### config.mk
export PLATFORM = asap7
export DESIGN_NAME = dist_ram_fifo_ctrl
export DESIGN_NICKNAME = d
export VERILOG_FILES = /design/src/rtl/dist_fifo_pkg.sv /design/src/rtl/RAM128X1D.sv /design/src/rtl/dist_ram_fifo_mem.sv /design/src/rtl/dist_ram_fifo_ctrl.sv
export SDC_FILE = /design/constraint.sdc
export NUM_CORES = 1
export LEC_CHECK = 0
export BUFFER_PORTS_ARGS = -buffer_cell BUFx2_ASAP7_75t_R
export CAP_MARGIN = 20
export CORE_ASPECT_RATIO = 0.5
export CORE_MARGIN = 2.5
export CORE_UTILIZATION = 23
export CORNER = BC
export CTS_BUF_LIST = BUFx4_ASAP7_75t_R
export DETAILED_ROUTE_END_ITERATION = 8
export PLACE_DENSITY = 0.41
export SLEW_MARGIN = 25
export SYNTH_ARGS = -nofsm -noshare
export SYNTH_HDL_FRONTEND = slang
export SYNTH_SLANG_ARGS = --single-unit
### constraint.sdc
# times in ps, capacitances in fF
create_clock -name CLK -period 720 [get_ports CLK]
set_input_delay 108 -clock CLK [delete_from_list [all_inputs] [get_ports CLK]]
set_output_delay 108 -clock CLK [all_outputs]
set_load 5 [all_outputs]
### src/rtl/dist_fifo_pkg.sv
// Shared sizing constants for the 128-deep distributed-RAM FIFO.
package dist_fifo_pkg;

    localparam int unsigned DEPTH  = 128;  // words of RAM storage
    localparam int unsigned ADDR_W = 7;    // RAM128X1D address width
    localparam int unsigned CNT_W  = 8;    // holds 0..128 RAM occupancy

endpackage

### src/rtl/RAM128X1D.sv
// Behavioural model of the RAM128X1D dual-port distributed RAM primitive.
// Synchronous write on WCLK through port A; asynchronous reads on A (SPO) and DPRA (DPO).
// Ports: WCLK, WE, A[6:0], DPRA[6:0], D, SPO, DPO.
module RAM128X1D (
    input  logic       WCLK,
    input  logic       WE,
    input  logic [6:0] A,
    input  logic [6:0] DPRA,
    input  logic       D,
    output logic       SPO,
    output logic       DPO
);

    logic mem [0:127];

    // Write port
    always_ff @(posedge WCLK) begin
        if (WE) begin
            mem[A] <= D;
        end
    end

    // Asynchronous read ports
    assign SPO = mem[A];
    assign DPO = mem[DPRA];

endmodule

### src/rtl/dist_ram_fifo_mem.sv
// FIFO storage: DATA_W columns of RAM128X1D sharing write and read addresses.
// Ports: WCLK, WE, A (write address), DPRA (read address), D (write word), DPO (read word).
module dist_ram_fifo_mem
    import dist_fifo_pkg::*;
#(
    parameter int unsigned DATA_W = 8
) (
    input  logic              WCLK,
    input  logic              WE,
    input  logic [ADDR_W-1:0] A,
    input  logic [ADDR_W-1:0] DPRA,
    input  logic [DATA_W-1:0] D,
    output logic [DATA_W-1:0] DPO
);

    // SPO mirrors the write address and is not needed by the FIFO
    logic [DATA_W-1:0] spo_unused;

    // One single-bit RAM column per data bit
    for (genvar gi = 0; gi < int'(DATA_W); gi++) begin : g_col
        RAM128X1D u_ram (
            .WCLK (WCLK),
            .WE   (WE),
            .A    (A),
            .DPRA (DPRA),
            .D    (D[gi]),
            .SPO  (spo_unused[gi]),
            .DPO  (DPO[gi])
        );
    end

endmodule

### src/rtl/dist_ram_fifo_ctrl.sv
// Single-clock FIFO controller over 128 x DATA_W distributed RAM with a prefetching
// valid/ready output register.
// Ports: CLK, RST (sync, active-high), WR_EN/WR_DATA (producer), FULL/AFULL/OVF (flags),
//        RD_VALID/RD_READY/RD_DATA (consumer), LEVEL (RAM occupancy + output register).
module dist_ram_fifo_ctrl
    import dist_fifo_pkg::*;
#(
    parameter int unsigned DATA_W    = 8,
    parameter int unsigned AFULL_THR = 112
) (
    input  logic              CLK,
    input  logic              RST,
    input  logic              WR_EN,
    input  logic [DATA_W-1:0] WR_DATA,
    output logic              FULL,
    output logic              AFULL,
    output logic              OVF,
    output logic              RD_VALID,
    input  logic              RD_READY,
    output logic [DATA_W-1:0] RD_DATA,
    output logic [7:0]        LEVEL
);

    localparam logic [CNT_W-1:0] FULL_CNT  = CNT_W'(DEPTH);
    localparam logic [CNT_W-1:0] AFULL_CNT = CNT_W'(AFULL_THR);

    logic [ADDR_W-1:0] wr_ptr_q, wr_ptr_d;
    logic [ADDR_W-1:0] rd_ptr_q, rd_ptr_d;
    logic [CNT_W-1:0]  cnt_q, cnt_d;
    logic              full_q, full_d;
    logic              afull_q, afull_d;
    logic              ovf_q, ovf_d;
    logic              rd_valid_q, rd_valid_d;
    logic [DATA_W-1:0] rd_data_q, rd_data_d;

    logic              wr_acc;
    logic              pf;
    logic              pop;
    logic [DATA_W-1:0] dpo;

    dist_ram_fifo_mem #(
        .DATA_W (DATA_W)
    ) u_mem (
        .WCLK (CLK),
        .WE   (wr_acc),
        .A    (wr_ptr_q),
        .DPRA (rd_ptr_q),
        .D    (WR_DATA),
        .DPO  (dpo)
    );

    // Handshakes; prefetch refills the output register whenever it is empty or draining
    assign wr_acc = WR_EN & ~full_q;
    assign pop    = rd_valid_q & RD_READY;
    assign pf     = (cnt_q != '0) & (~rd_valid_q | RD_READY);

    // Next-state for pointers, occupancy, flags and output register
    always_comb begin
        wr_ptr_d   = wr_ptr_q;
        rd_ptr_d   = rd_ptr_q;
        rd_valid_d = rd_valid_q;
        rd_data_d  = rd_data_q;

        if (wr_acc) begin
            wr_ptr_d = wr_ptr_q + ADDR_W'(1);
        end

        if (pf) begin
            rd_ptr_d   = rd_ptr_q + ADDR_W'(1);
            rd_data_d  = dpo;
            rd_valid_d = 1'b1;
        end else if (pop) begin
            rd_valid_d = 1'b0;
        end

        cnt_d   = cnt_q + CNT_W'(wr_acc) - CNT_W'(pf);
        full_d  = (cnt_d == FULL_CNT);
        afull_d = (cnt_d >= AFULL_CNT);
        ovf_d   = WR_EN & full_q;
    end

    // State registers; RAM contents are deliberately left untouched by reset
    always_ff @(posedge CLK) begin
        if (RST) begin
            wr_ptr_q   <= '0;
            rd_ptr_q   <= '0;
            cnt_q      <= '0;
            full_q     <= 1'b0;
            afull_q    <= 1'b0;
            ovf_q      <= 1'b0;
            rd_valid_q <= 1'b0;
            rd_data_q  <= '0;
        end else begin
            wr_ptr_q   <= wr_ptr_d;
            rd_ptr_q   <= rd_ptr_d;
            cnt_q      <= cnt_d;
            full_q     <= full_d;
            afull_q    <= afull_d;
            ovf_q      <= ovf_d;
            rd_valid_q <= rd_valid_d;
            rd_data_q  <= rd_data_d;
        end
    end

    assign FULL     = full_q;
    assign AFULL    = afull_q;
    assign OVF      = ovf_q;
    assign RD_VALID = rd_valid_q;
    assign RD_DATA  = rd_data_q;
    // Max 128 + 1 = 129 fits in 8 bits
    assign LEVEL    = cnt_q + CNT_W'(rd_valid_q);

endmodule

After elaboration in Yosys (flattened, before gate mapping)
Memory sizes are Yosys's and may differ from the RTL's. A register that Yosys moved wholly into a read port is not among the register bits.
Cells that the tools add are included.

operators by class
  eq/ne operators = 1
  mux-type cells = 4
  bitwise logic cells = 7
  $add $sub $neg = 5
  reduce and logical (&&, ||, !) cells = 2
  $lt $le $gt $ge = 1

operators by type and width
  cell                   number
  $add A8 B1 Y8          2
  $add A7 B1 Y7 const B  2
  $eq A8 B8 Y1 const B   1
  $ge A8 B7 Y1 const B   1
  $reduce_bool A8 Y1     1
  $sub A8 B1 Y8          1
  $and A1 B1 Y1          4
  $mux W1                4
  $not A1 Y1             2
  $reduce_bool A2 Y1     1
  $or A1 B1 Y1           1

storage, ports and cells
  logic and storage cells = 35
  memory bits (writable) = 1024
  bits in registers = 26
  input port bits = 12
  memories = 8
  output and inout port bits = 20

memory list
  memory                    words  bits a word  rd ports  clocked after Yosys merged registers in  wr ports  line             text
  u_mem.g_col[0].u_ram.mem  128    1            1         1                                        1         RAM128X1D.sv:14  logic mem [0:127];
  u_mem.g_col[1].u_ram.mem  128    1            1         1                                        1         RAM128X1D.sv:14
  u_mem.g_col[2].u_ram.mem  128    1            1         1                                        1         RAM128X1D.sv:14
  u_mem.g_col[3].u_ram.mem  128    1            1         1                                        1         RAM128X1D.sv:14
  u_mem.g_col[4].u_ram.mem  128    1            1         1                                        1         RAM128X1D.sv:14
  u_mem.g_col[5].u_ram.mem  128    1            1         1                                        1         RAM128X1D.sv:14
  2 more memories           n/a    n/a          n/a       n/a                                      n/a       n/a

Longest topological paths before layout
Gate-level depths: netlist of run 1.

  depth in word-level cells = 5
  mapped depth = 13
  gate-level depth less buffers = 12

Modules after synthesis
A second synthesis of run 1 with hierarchy kept.

second synthesis, totals
  cells, all modules = 8826
  area, all modules = 1009.140 µm²

by module, submodules not included
  module              instances  sequential area each (µm²)  cells each  area each (µm²)
  RAM128X1D           8          37.325                      1077        122.749
  dist_ram_fifo_ctrl  1          9.914                       210         27.148

Worst setup path before layout of run 1
OpenSTA, ideal clock, no wires.

  path kind = input port to flip-flop
  start = in RD_READY
  end = reg full_q, in the netlist FULL
  setup time = 15.4 ps
  cell stages on the path = 12
  setup slack = 338.3 ps
  path buffers = 1
  data required time = 704.6 ps
  arrival time = 366.2 ps
  cells stage by stage = OR2x2 -> BUFx2 -> NAND2x1 -> XNOR2x2 -> OR2x2 -> FAx1 -> INVx1 -> OAI21x1 -> OA21x2 -> XNOR2x2 -> AND5x1 -> AND4x1

between the ends
  word-level cells in the longest chain between the ends = 4

ends and longest elaborated chain
  element                 line                      text
  start: declaration      dist_ram_fifo_ctrl.sv:19  input logic RD_READY,
  $or A1 B1 Y1            dist_ram_fifo_ctrl.sv:55  assign pf = (cnt_q != '0) & (~rd_valid_q | RD_READY);
  $and A1 B1 Y1           dist_ram_fifo_ctrl.sv:55
  $sub A8 B1 Y8           dist_ram_fifo_ctrl.sv:76  cnt_d = cnt_q + CNT_W'(wr_acc) - CNT_W'(pf);
  $eq A8 B8 Y1            dist_ram_fifo_ctrl.sv:77  full_d = (cnt_d == FULL_CNT);
  end signal: assignment  dist_ram_fifo_ctrl.sv:97  full_q <= full_d;
  end: declaration        dist_ram_fifo_ctrl.sv:30  logic full_q, full_d;

No other way between the ends.
A chain may end at the register's enable or synchronous reset.

==> summary.md, run 1 <==
| Metric | Value |
|---|---|
| Final HPWL DP | 12.0 mm |
| First-pass GRT wire length | 28.1 mm |
| Worst vdd ir | just under 3 mV |
| Post-route minimum period | roughly 470 ps |
| Total die area | 0.00373 mm2 |
| Max clock buf depth | 4 |
| Share of layout cells above drive strength 1 | 19.6% |
| DP Area | about 700 um2 |
| Initial Util | a little under a quarter |
| RSZ-0062 raised after global routing | no |
| CTS Hold Bufs | 0 |
| Global placement routability congestion | approximately 0.55 |
| Via count | just under 50000 |
| Avg Inst Size Synth | about 0.12 um2 |
| Num ports | 32 |
| Synthesis warning total | 1 |
| Overflow after GRT | 0 |
| Tightest Pin Transition | 238 ps |
| Register bit total from synthesis | roughly 1100 |
| Register area | slightly above 300 um2 |
| Post-CTS Resized | 0 |
| Row count | between 100 and 150 |
| Die Y | 44.4 um |
| Setup Skew | 10.6 ps |
| Fillers | around 14000 |
| Post-synth top flop | DFFHQNx1 |
| Setup violators final | 0 |
| Final Max Tran Viols | 0 |
| Max frequency | roughly 2.1 GHz |
| Top-area cell type share of the netlist area | a little over two fifths |
| Finished Cell Area | about 730 um2 |
| Leading area contributor after synthesis | DFFHQNx1 |
| Hold Vio Cnt, Final | 0 |
| CP Launch Point | rd_ptr_q[1]$_SDFFE_PP0P_ |
| Die width | between 80 and 90 um |
| Worst r2r src | rd_ptr_q[1]$_SDFFE_PP0P_ |
| H-tree levels | 4 |
| Hold path cells | 2 |
| Syn Std Cell Area | a little over 700 um2 |
| Sequential-to-total area share from yosys stat | between 40% and 50% |
| CTS root buffer | BUFx4 |
| CP Capture Type | flop |
| Clk slew on worst S/H paths | roughly 14 ps |
| CTS buffer count | 193 |
| Synth cell types | 39 |
| CP endpoint | RD_DATA[3]$_SDFFE_PP0P_ |
| Outcome | finished, final reports clean |
| Critical path type | reg2reg |
| Area Growth Syn to Fin | 2.29% |
| Residual DRC | 0 |
| RR Endpoint | RD_DATA[3]$_SDFFE_PP0P_ |
| CTS sink count | between 1000 and 1500 |
| WL per Instance | ~3.3 um |
| Drt via density | 7.94 |
| Tcrit/Tclk final | 65.8% |
| Largest cells by area after synthesis | DFFHQNx1, AO21x1, NOR2x1 |
| Drt initial violations | 1009 |
| Max-Cap Viols | 0 |
| Setup tns final | 0 ps |
| Core area | between 0.003 and 0.004 mm2 |
| Fin nets | about 5500 |
| Worst-path fanout max | a little under 80 |
| Asr flop ratio synth | 0% |
| Post-Syn Nets | approximately 5800 |
| IO buf count | 31 |
| Post-CTS setup buffers | 0 |
| PD cells | approximately 8300 mW/mm2 |
| Vias in the first global route | just over 40000 |
| Reg2reg path depth | 9 |
| Routed Antenna Nets | 0 |
| CP Launch Type | flop |
| Pleak | 477 nW |
| Hold crit path type | in2reg |
| Slew headroom | between 20% and 30% |
| CTS tree | done |
| Largest net degree at the start of global routing | about 110 |
| Total Routing Usage GR | under 10% |
| Data arrival, critical path | ~580 ps |
| N_diodes | 0 |
| CP required | between 800 and 900 ps |
| Total iterations of the first detailed-routing run | 5 |
| Worst-Skew Late Latency | around 110 ps |
| DRT Wirelength | 20.2 mm |
| Post-Synthesis Cells | 5758 |
| Multi-input gate area | 345 um2 |
| FF-to-FF setup slack | roughly 250 ps |
kinds of logic (layout without fill, tap and decap cells):
logic type | Yosys count | count (layout) | synth area share, %
flip-flops | 1058 | 1058 | 43.1
AND/OR/NAND/NOR | 1998 | 1998 | 24.8
buffers and inverters | 1019 | 912 | 8.64
adder cells (fa/ha/maj) | 1 | 1 | 0.0285
XOR/XNOR | 24 | 24 | 0.540
AO/OA/AOI/OAI | 1658 | 1658 | 22.9
power by group:
part	internal (mW)	total [mW]	switching [mW]	leakage, nW
registers	2.34	2.44	0.102	134
logic	0.804	1.79	0.991	321
clock network	0.948	1.81	0.860	22.7
total	4.09	6.04	1.95	477
cells in the final DEF (no fill, tap or decap), types with 3 or more instances in the layout:
master,instances
OA33x2,16
DFFHQNx1,1056
BUFx2,23
AND5x1,3
AND3x1,85
INVx1,516
OA21x2,82
OA211x2,483
XNOR2x2,18
OR4x1,39
XOR2x2,5
BUFx3,36
BUFx16f,9
BUFx6f,14
AND4x1,17
AND2x2,67
OR2x2,10
OA22x2,4
BUFx4,287
OR5x1,54
NOR2x1,1016
INVx2,24
AO21x1,1033
OR3x1,79
AO33x2,17
OAI21x1,7
AO221x1,8
NAND2x1,624
worst min-delay path by stage:
| stage | start | to | slack [ps] |
|---|---|---|---|
| finish | WR_EN | OVF$_SDFF_PP0_ | 20 |
| global route | WR_EN | OVF$_SDFF_PP0_ | 6 |
| CTS | WR_EN | OVF$_SDFF_PP0_ | 8 |
| detailed placement | u_mem.g_col[1].u_ram.mem[27]$_DFFE_PP_ | u_mem.g_col[1].u_ram.mem[27]$_DFFE_PP_ | 44 |
| global placement | u_mem.g_col[1].u_ram.mem[27]$_DFFE_PP_ | u_mem.g_col[1].u_ram.mem[27]$_DFFE_PP_ | 44 |
| floorplan | u_mem.g_col[1].u_ram.mem[27]$_DFFE_PP_ | u_mem.g_col[1].u_ram.mem[27]$_DFFE_PP_ | 43 |
Yosys cell counts, drive strengths merged, types with 4 or more instances:
library cell,count
AND2,69
AND3,85
AND4,17
AO21,1033
AO221,8
AO33,17
BUF,500
DFFHQN,1058
INV,519
NAND2,625
NOR2,1017
OA21,82
OA211,483
OA22,4
OA33,16
OAI21,7
OR2,10
OR3,79
OR4,39
OR5,54
XNOR2,19
XOR2,5
worst max-delay path, cell delays in order, from the launching register on:
cell,delay (ps)
DFFHQNx3,95
BUFx3,56
BUFx6f,51
OA211x2,58
OR3x1,21
AO21x1,16
AND3x1,15
OA211x2,26
OA22x2,19
OA211x2,25
routing by layer:
layer	track usage, %	share of wire, %	wire length (um)	vias up
M1	-	-	-	18600
M2	15.9	47	9440	28100
M3	12.0	45	9100	1898
M4	1.32	6.0	1210	341
M5	1.03	2.2	436	3
M6	0	0.0050	1	0
M7	0	0	0	-
layout make-up:
class | instances | share of cell area [%]
clock buffer | 287 | 4.00
inverter | 519 | 3.11
clock inverter | 24 | 0.195
multi-input combinational | 3681 | 47.2
tap | 510 | 2.03
timing repair buffer | 82 | 1.33
sequential | 1058 | 42.2
through the flow:
| stage | worst slack, ps | instances | hold slack, ps | power [mW] | util [%] |
|---|---|---|---|---|---|
| final | 246 | 6161 | 20.5 | 6.04 | 23.7 |
| after global routing | 242 | 6161 | 6.46 | 6.26 | 23.7 |
| after CTS | 273 | 6153 | 8.33 | 6.07 | 23.6 |
| after detailed placement | 272 | 5842 | 44.4 | 4.30 | 22.6 |
| after global placement | 274 | 5841 | 44.5 | 4.30 | 22.6 |
| after floorplan | 338 | 5758 | 43.4 | 4.07 | - |
state kept, by name, indices dropped and copies added (netlist names):
register,count
AFULL,1
FULL,1
OVF,1
RD_DATA,8
RD_VALID,1
cnt_q,8
rd_ptr_q,7
u_mem.g_col.u_ram.mem,1024
wr_ptr_q,7
(Power assumes the default switching activity.)
==> run 2, diff against run 1 <==
--- a/config.mk
+++ b/config.mk
@@ -13,7 +13,7 @@
 export CORNER = BC
 export CTS_BUF_LIST = BUFx4_ASAP7_75t_R
 export DETAILED_ROUTE_END_ITERATION = 8
-export PLACE_DENSITY = 0.41
+export PLACE_DENSITY = 0.42
 export SLEW_MARGIN = 25
 export SYNTH_ARGS = -nofsm -noshare
 export SYNTH_HDL_FRONTEND = slang
==> constraint.sdc (replaced) <==
# times in ps, capacitances in fF
create_clock -name CLK -period 393 [get_ports CLK]
set_input_delay 58.95 -clock CLK [delete_from_list [all_inputs] [get_ports CLK]]
set_output_delay 58.95 -clock CLK [all_outputs]
set_load 5 [all_outputs]
==> run 2 against run 1 <==
Net effect:
- total power rose by 83%
- critical path type is now reg2out
- clock skew fell by 0.35 ps
- sequential share of layout area fell by 0.45 points
==> summary.md, run 2 (synthesis gave the netlist of run 1 again) <==
| Metric | Value |
|---|---|
| Clock Power Share | a little under 30% |
| Data arrival, critical path | 310 ps |
| Worst-Skew Late Latency | approximately 110 ps |
| Tightest Pin Transition | roughly 220 ps |
| Clk slew on worst S/H paths | about 13 ps |
| Post-CTS setup buffers | 0 |
| Max FFs per register | approximately 1000 |
| RR Endpoint | RD_DATA[3]$_SDFFE_PP0P_ |
| Hold crit path type | in2reg |
| Post-route insts no fill | 6245 |
| Biggest register | u_mem.g_col.u_ram.mem |
| Hold path cells | 4 |
| Total die area | between 0.003 and 0.004 mm2 |
| Most frequent CP cell | OR3x1 |
| Area Growth Syn to Fin | 3.39% |
| Residual DRC | 0 |
| Post-route setup slack | roughly 24 ps |
| DRT Wirelength | roughly 20 mm |
| CP Launch Type | flop |
| WL per Instance | 3.21 um |
| Pleak | approximately 490 nW |
| Final Max Tran Viols | 0 |
| Reg2reg path depth | 9 |
| Setup violators final | 0 |
| Max clock buf depth | 4 |
| Tcrit/Tclk final | between 90% and 100% |
| H-tree levels | 4 |
| Final core utilization | a little under a quarter |
| CP top delay family | simple AND/OR/NAND/NOR gates |
| Largest net degree at the start of global routing | 60 |
| CTS buffer count | roughly 190 |
| Initial Util | 23.2% |
| Most frequent cells in the layout | DFFHQNx1, AO21x1, NOR2x1 |
| Worst-path fanout max | 7 |
| Worst Hold Path EP | u_mem.g_col[6].u_ram.mem[105]$_DFFE_PP_ |
| Total iterations of the first detailed-routing run | 5 |
| Worst vdd ir | 3.64 mV |
| Worst slack, placed | around 48 ps |
| Placed Cells | approximately 5900 |
| Multi-input gate area | 345 um2 |
| Setup Skew | 10.2 ps |
| Total Routing Usage GR | 6.20% |
| CP Buf/Inv Count | 2 |
| Max-Cap Viols | 0 |
| Drt initial violations | between 900 and 1000 |
| Internal power | roughly 7.5 mW |
| Post-CTS Resized | 0 |
| Via count | approximately 49000 |
| Num ports | 32 |
| Slowest CP cell | DFFHQNx1 |
| Final HPWL DP | 12.6 mm |
| IO buf count | 31 |
| Vias in the first global route | approximately 42000 |
| Seq pwr share | between 30% and 40% |
| Most common cell after layout, fill and taps aside | DFFHQNx1 |
| CTS sink count | ~1100 |
| Register area | between 300 and 400 um2 |
| CP Capture Type | output port |
| CP required | between 300 and 400 ps |
| Global placement routability congestion | 0.547 |
| Critical path type | reg2out |
| Fillers | 13600 |
| Gate power share | 30.7% |
| Sw Ratio | 32.1% |
| PD cells | roughly 15000 mW/mm2 |
| CTS tree | done |
| Fin nets | between 5000 and 6000 |
| Core area | roughly 0.003 mm2 |
| Hold Vio Cnt, Final | 0 |
| FF-to-FF setup slack | ~54 ps |
| Max frequency | 2.71 GHz |
| Row count | 145 |
| Worst r2r src | rd_ptr_q[2]$_SDFFE_PP0P_ |
| Outcome | finished, final reports clean |
| Drt via density | 7.85 |
| CTS Hold Bufs | 10 |
| Share of layout cells above drive strength 1 | approximately a fifth |
| Post-route minimum period | roughly 370 ps |
| Hold wc startpoint | WR_DATA[6] |
| First-pass GRT wire length | about 28 mm |
| Overflow after GRT | 0 |
| Critical path cell sequence | BUFx3 > OR3x1 > OR2x2 > OR3x1 > OR3x1 > XOR2x2 > BUFx2 |
| Crit-path max cell delay | between 30 and 40 ps |
| Net load switching power | between 3 and 4 mW |
| Routed Antenna Nets | 0 |
| Setup tns final | 0 ps |
| Die Y | 44.4 um |
| N_diodes | 0 |
| Die width | 83.9 um |
| RSZ-0062 raised after global routing | no |
| Slew headroom | 31.5% |
| CTS root buffer | BUFx4 |
[run 2: area by class of cell]
type,count,share of cell area (%)
Sequential cell,1058,41.7
Clock inverter,10,0.0867
Timing Repair Buffer,183,2.53
Clock buffer,284,3.92
Multi-Input combinational cell,3681,46.7
Tap cell,510,2.01
Inverter,519,3.08
[run 2: tightest hold or removal path, stage by stage]
cell and delay [ps]:
BUFx2 11, BUFx3 18, BUFx16f 20, AO21x1 17
[run 2: stage by stage]
| stage | hold WS [ps] | instance area, um2 | power (mW) |
|---|---|---|---|
| finish | 11.1 | 740 | 11.0 |
| global route | 1.61 | 740 | 11.4 |
| CTS | 1.49 | 739 | 11.1 |
| detailed placement | 44.5 | 708 | 7.95 |
| global placement | 44.9 | 708 | 7.96 |
| floorplan | 43.4 | 715 | 7.45 |
[run 2: power by group through the flow]
| stage | logic [mW] | registers (mW) | clock network [mW] |
|---|---|---|---|
| 2_1_floorplan | 2.95 | 4.51 | 0 |
| 3_3_place_gp | 3.42 | 4.54 | 0 |
| 3_5_place_dp | 3.41 | 4.54 | 0 |
| 4_1_cts | 3.42 | 4.40 | 3.30 |
| 5_1_grt | 3.54 | 4.41 | 3.47 |
| 6_report | 3.39 | 4.40 | 3.25 |
[run 2: how the worst max path moves through the flow]
stage,start,endpoint,depth (start not counted)
after global placement,rd_ptr_q[2]$_SDFFE_PP0P_,RD_DATA[3]$_SDFFE_PP0P_,9
after global routing,cnt_q[1]$_SDFF_PP0_,LEVEL[7],7
after floorplan,cnt_q[2]$_SDFF_PP0_,FULL$_SDFF_PP0_,13
final,cnt_q[1]$_SDFF_PP0_,LEVEL[7],7
after detailed placement,rd_ptr_q[2]$_SDFFE_PP0P_,RD_DATA[3]$_SDFFE_PP0P_,9
after CTS,cnt_q[1]$_SDFF_PP0_,LEVEL[7],7
[run 2: routing by layer]
layer	GRT usage, %	up-vias	routed length [um]
M1	-	18800	-
M2	15.8	28100	9430
M3	12.0	1838	9090
M4	1.25	334	1170
M5	0.945	0	390
M6	0	0	0
M7	0	-	0
==> run 3, diff against run 2 <==
--- a/config.mk
+++ b/config.mk
@@ -14,6 +14,8 @@
 export CTS_BUF_LIST = BUFx4_ASAP7_75t_R
 export DETAILED_ROUTE_END_ITERATION = 8
 export PLACE_DENSITY = 0.42
+export SETUP_SLACK_MARGIN = 50.0
+export SKIP_CTS_REPAIR_TIMING = 1
 export SLEW_MARGIN = 25
 export SYNTH_ARGS = -nofsm -noshare
 export SYNTH_HDL_FRONTEND = slang
==> run 3 against run 2 <==
Net effect:
- fmax is 3.7% higher
- register-to-register slack worse by 3 ps
- first-iteration DRC count grew 1.6%
- sequential share of layout area decreased by 0.077 points
- highest routed layer unchanged
- utilization barely moved
- global-route usage about the same
- combinational power barely moved
- cell area grew 0.19%
==> summary.md, run 3 (synthesis gave the netlist of run 1 again) <==
| Metric | Value |
|---|---|
| Setup violators final | 0 |
| Drt initial violations | slightly below 1000 |
| Most frequent CP cell | OR3x1 |
| N_diodes | 0 |
| Worst vdd ir | roughly 3.5 mV |
| Largest net degree at the start of global routing | 60 |
| Total die area | 0.00373 mm2 |
| CTS buffer count | around 190 |
| Data arrival, critical path | about 300 ps |
| WL per Instance | 3.22 um |
| Num ports | 32 |
| Placed Cells | 5935 |
| CTS sink count | roughly 1100 |
| Area Growth Syn to Fin | 3.58% |
| Share of layout cells above drive strength 1 | a little over a fifth |
| Max frequency | 2.81 GHz |
| Vias in the first global route | about 42000 |
| Initial Util | ~23% |
| Row count | between 100 and 150 |
| Setup tns final | 0 ps |
| Pleak | approximately 490 nW |
| CP Launch Type | flop |
| Max-Cap Viols | 0 |
| Drt via density | about 7.8 |
| CP required | ~330 ps |
| Residual DRC | 0 |
| Via count | 49000 |
| RR Endpoint | RD_DATA[3]$_SDFFE_PP0P_ |
| Worst Hold Path EP | u_mem.g_col[6].u_ram.mem[105]$_DFFE_PP_ |
| Tcrit/Tclk final | a little over 90% |
| Worst-path fanout max | 7 |
| Biggest register | u_mem.g_col.u_ram.mem |
| Hold path cells | 4 |
| Post-route insts no fill | 6256 |
| Final HPWL DP | ~13 mm |
| Post-route minimum period | 356 ps |
| IO buf count | 31 |
| CTS root buffer | BUFx4 |
| Reg2reg path depth | 8 |
| Clk slew on worst S/H paths | about 13 ps |
| Critical path type | reg2out |
| PD cells | around 15000 mW/mm2 |
| Total iterations of the first detailed-routing run | 4 |
| Die width | 83.9 um |
| Core area | approximately 0.0031 mm2 |
| Hold wc startpoint | WR_DATA[6] |
| Hold Vio Cnt, Final | 0 |
| H-tree levels | 4 |
| Outcome | finished, final reports clean |
| Slowest CP cell | DFFHQNx1 |
| Most common cell after layout, fill and taps aside | DFFHQNx1 |
| Worst-Skew Late Latency | between 100 and 150 ps |
| Setup Skew | roughly 10 ps |
| CTS tree | done |
| Slew headroom | between 30% and 40% |
| Die Y | around 44 um |
| Final Max Tran Viols | 0 |
| Max FFs per register | just over 1000 |
| Max clock buf depth | 4 |
| Total Routing Usage GR | 6.19% |
| Overflow after GRT | 0 |
| Most frequent cells in the layout | DFFHQNx1, AO21x1, NOR2x1 |
| First-pass GRT wire length | between 20 and 30 mm |
| Hold crit path type | in2reg |
| DRT Wirelength | ~20 mm |
| Global placement routability congestion | between 0.5 and 0.6 |
| RSZ-0062 raised after global routing | yes |
| CP Capture Type | output port |
| Routed Antenna Nets | 0 |
| Tightest Pin Transition | a little over 200 ps |
| Critical path cell sequence | BUFx6f > OR3x1 > OR2x2 > OR3x1 > OR3x1 > XOR2x2 > BUFx6f |
| Fin nets | approximately 5700 |
| Finished Cell Area | 741 um2 |
| FF-to-FF setup slack | ~51 ps |
| Crit-path max cell delay | 40 ps |
| DP Area | between 700 and 800 um2 |
| Worst r2r src | rd_ptr_q[1]$_SDFFE_PP0P_ |
run 3: metrics by stage:
stage | hold slack (ps) | utilization (%) | total power, mW | setup WS, ps
floorplan | 43.4 | - | 7.45 | 55.8
global placement | 44.9 | 23.0 | 7.96 | 57.3
detailed placement | 44.5 | 23.0 | 7.95 | 47.8
CTS | -33.2 | 23.9 | 11.1 | 11.1
global route | 1.61 | 24.0 | 11.5 | 17.0
finish | 11.3 | 24.0 | 11.1 | 37.0
run 3: worst max-delay path: cells and delay by family, from the launching register on:
kind	cells	cell delay (ps)
buffers and inverters	2	31
flip-flops	1	40
XOR/XNOR	1	25
AND/OR/NAND/NOR	4	95
run 3: per-layer routing:
metal	vias up	wire [um]	track usage [%]
M3	1791	9130	12.0
M4	331	1150	1.25
M1	18800	-	-
M6	0	0	0
M2	28100	9470	15.8
M7	-	0	0
M5	0	390	0.959
run 3: worst max path at each step:
stage               cells after the start                      end                startpoint
global route                            7                 LEVEL[7]       cnt_q[1]$_SDFF_PP0_
floorplan                              13          FULL$_SDFF_PP0_       cnt_q[2]$_SDFF_PP0_
detailed placement                      9  RD_DATA[3]$_SDFFE_PP0P_  rd_ptr_q[2]$_SDFFE_PP0P_
CTS                                     7                 LEVEL[7]       cnt_q[1]$_SDFF_PP0_
global placement                        9  RD_DATA[3]$_SDFFE_PP0P_  rd_ptr_q[2]$_SDFFE_PP0P_
finish                                  7                 LEVEL[7]       cnt_q[1]$_SDFF_PP0_
run 3: where the power goes:
group / internal [mW] / total, mW / switching [mW] / leakage (nW)
Clock: 1.71 / 3.25 / 1.54 / 22.0
Sequential: 4.28 / 4.40 / 0.119 / 134
Combinational: 1.53 / 3.42 / 1.90 / 331
Total: 7.52 / 11.1 / 3.55 / 488
run 3: cell type report:
cell class                      instances  area, um2
Clock buffer                          284       29.0
Clock inverter                         10      0.642
Fill cell                           13600       2340
Timing Repair Buffer                  193       19.9
Multi-Input combinational cell       3682        345
Inverter                              519       22.8
Sequential cell                      1058        309
Tap cell                              510       14.9
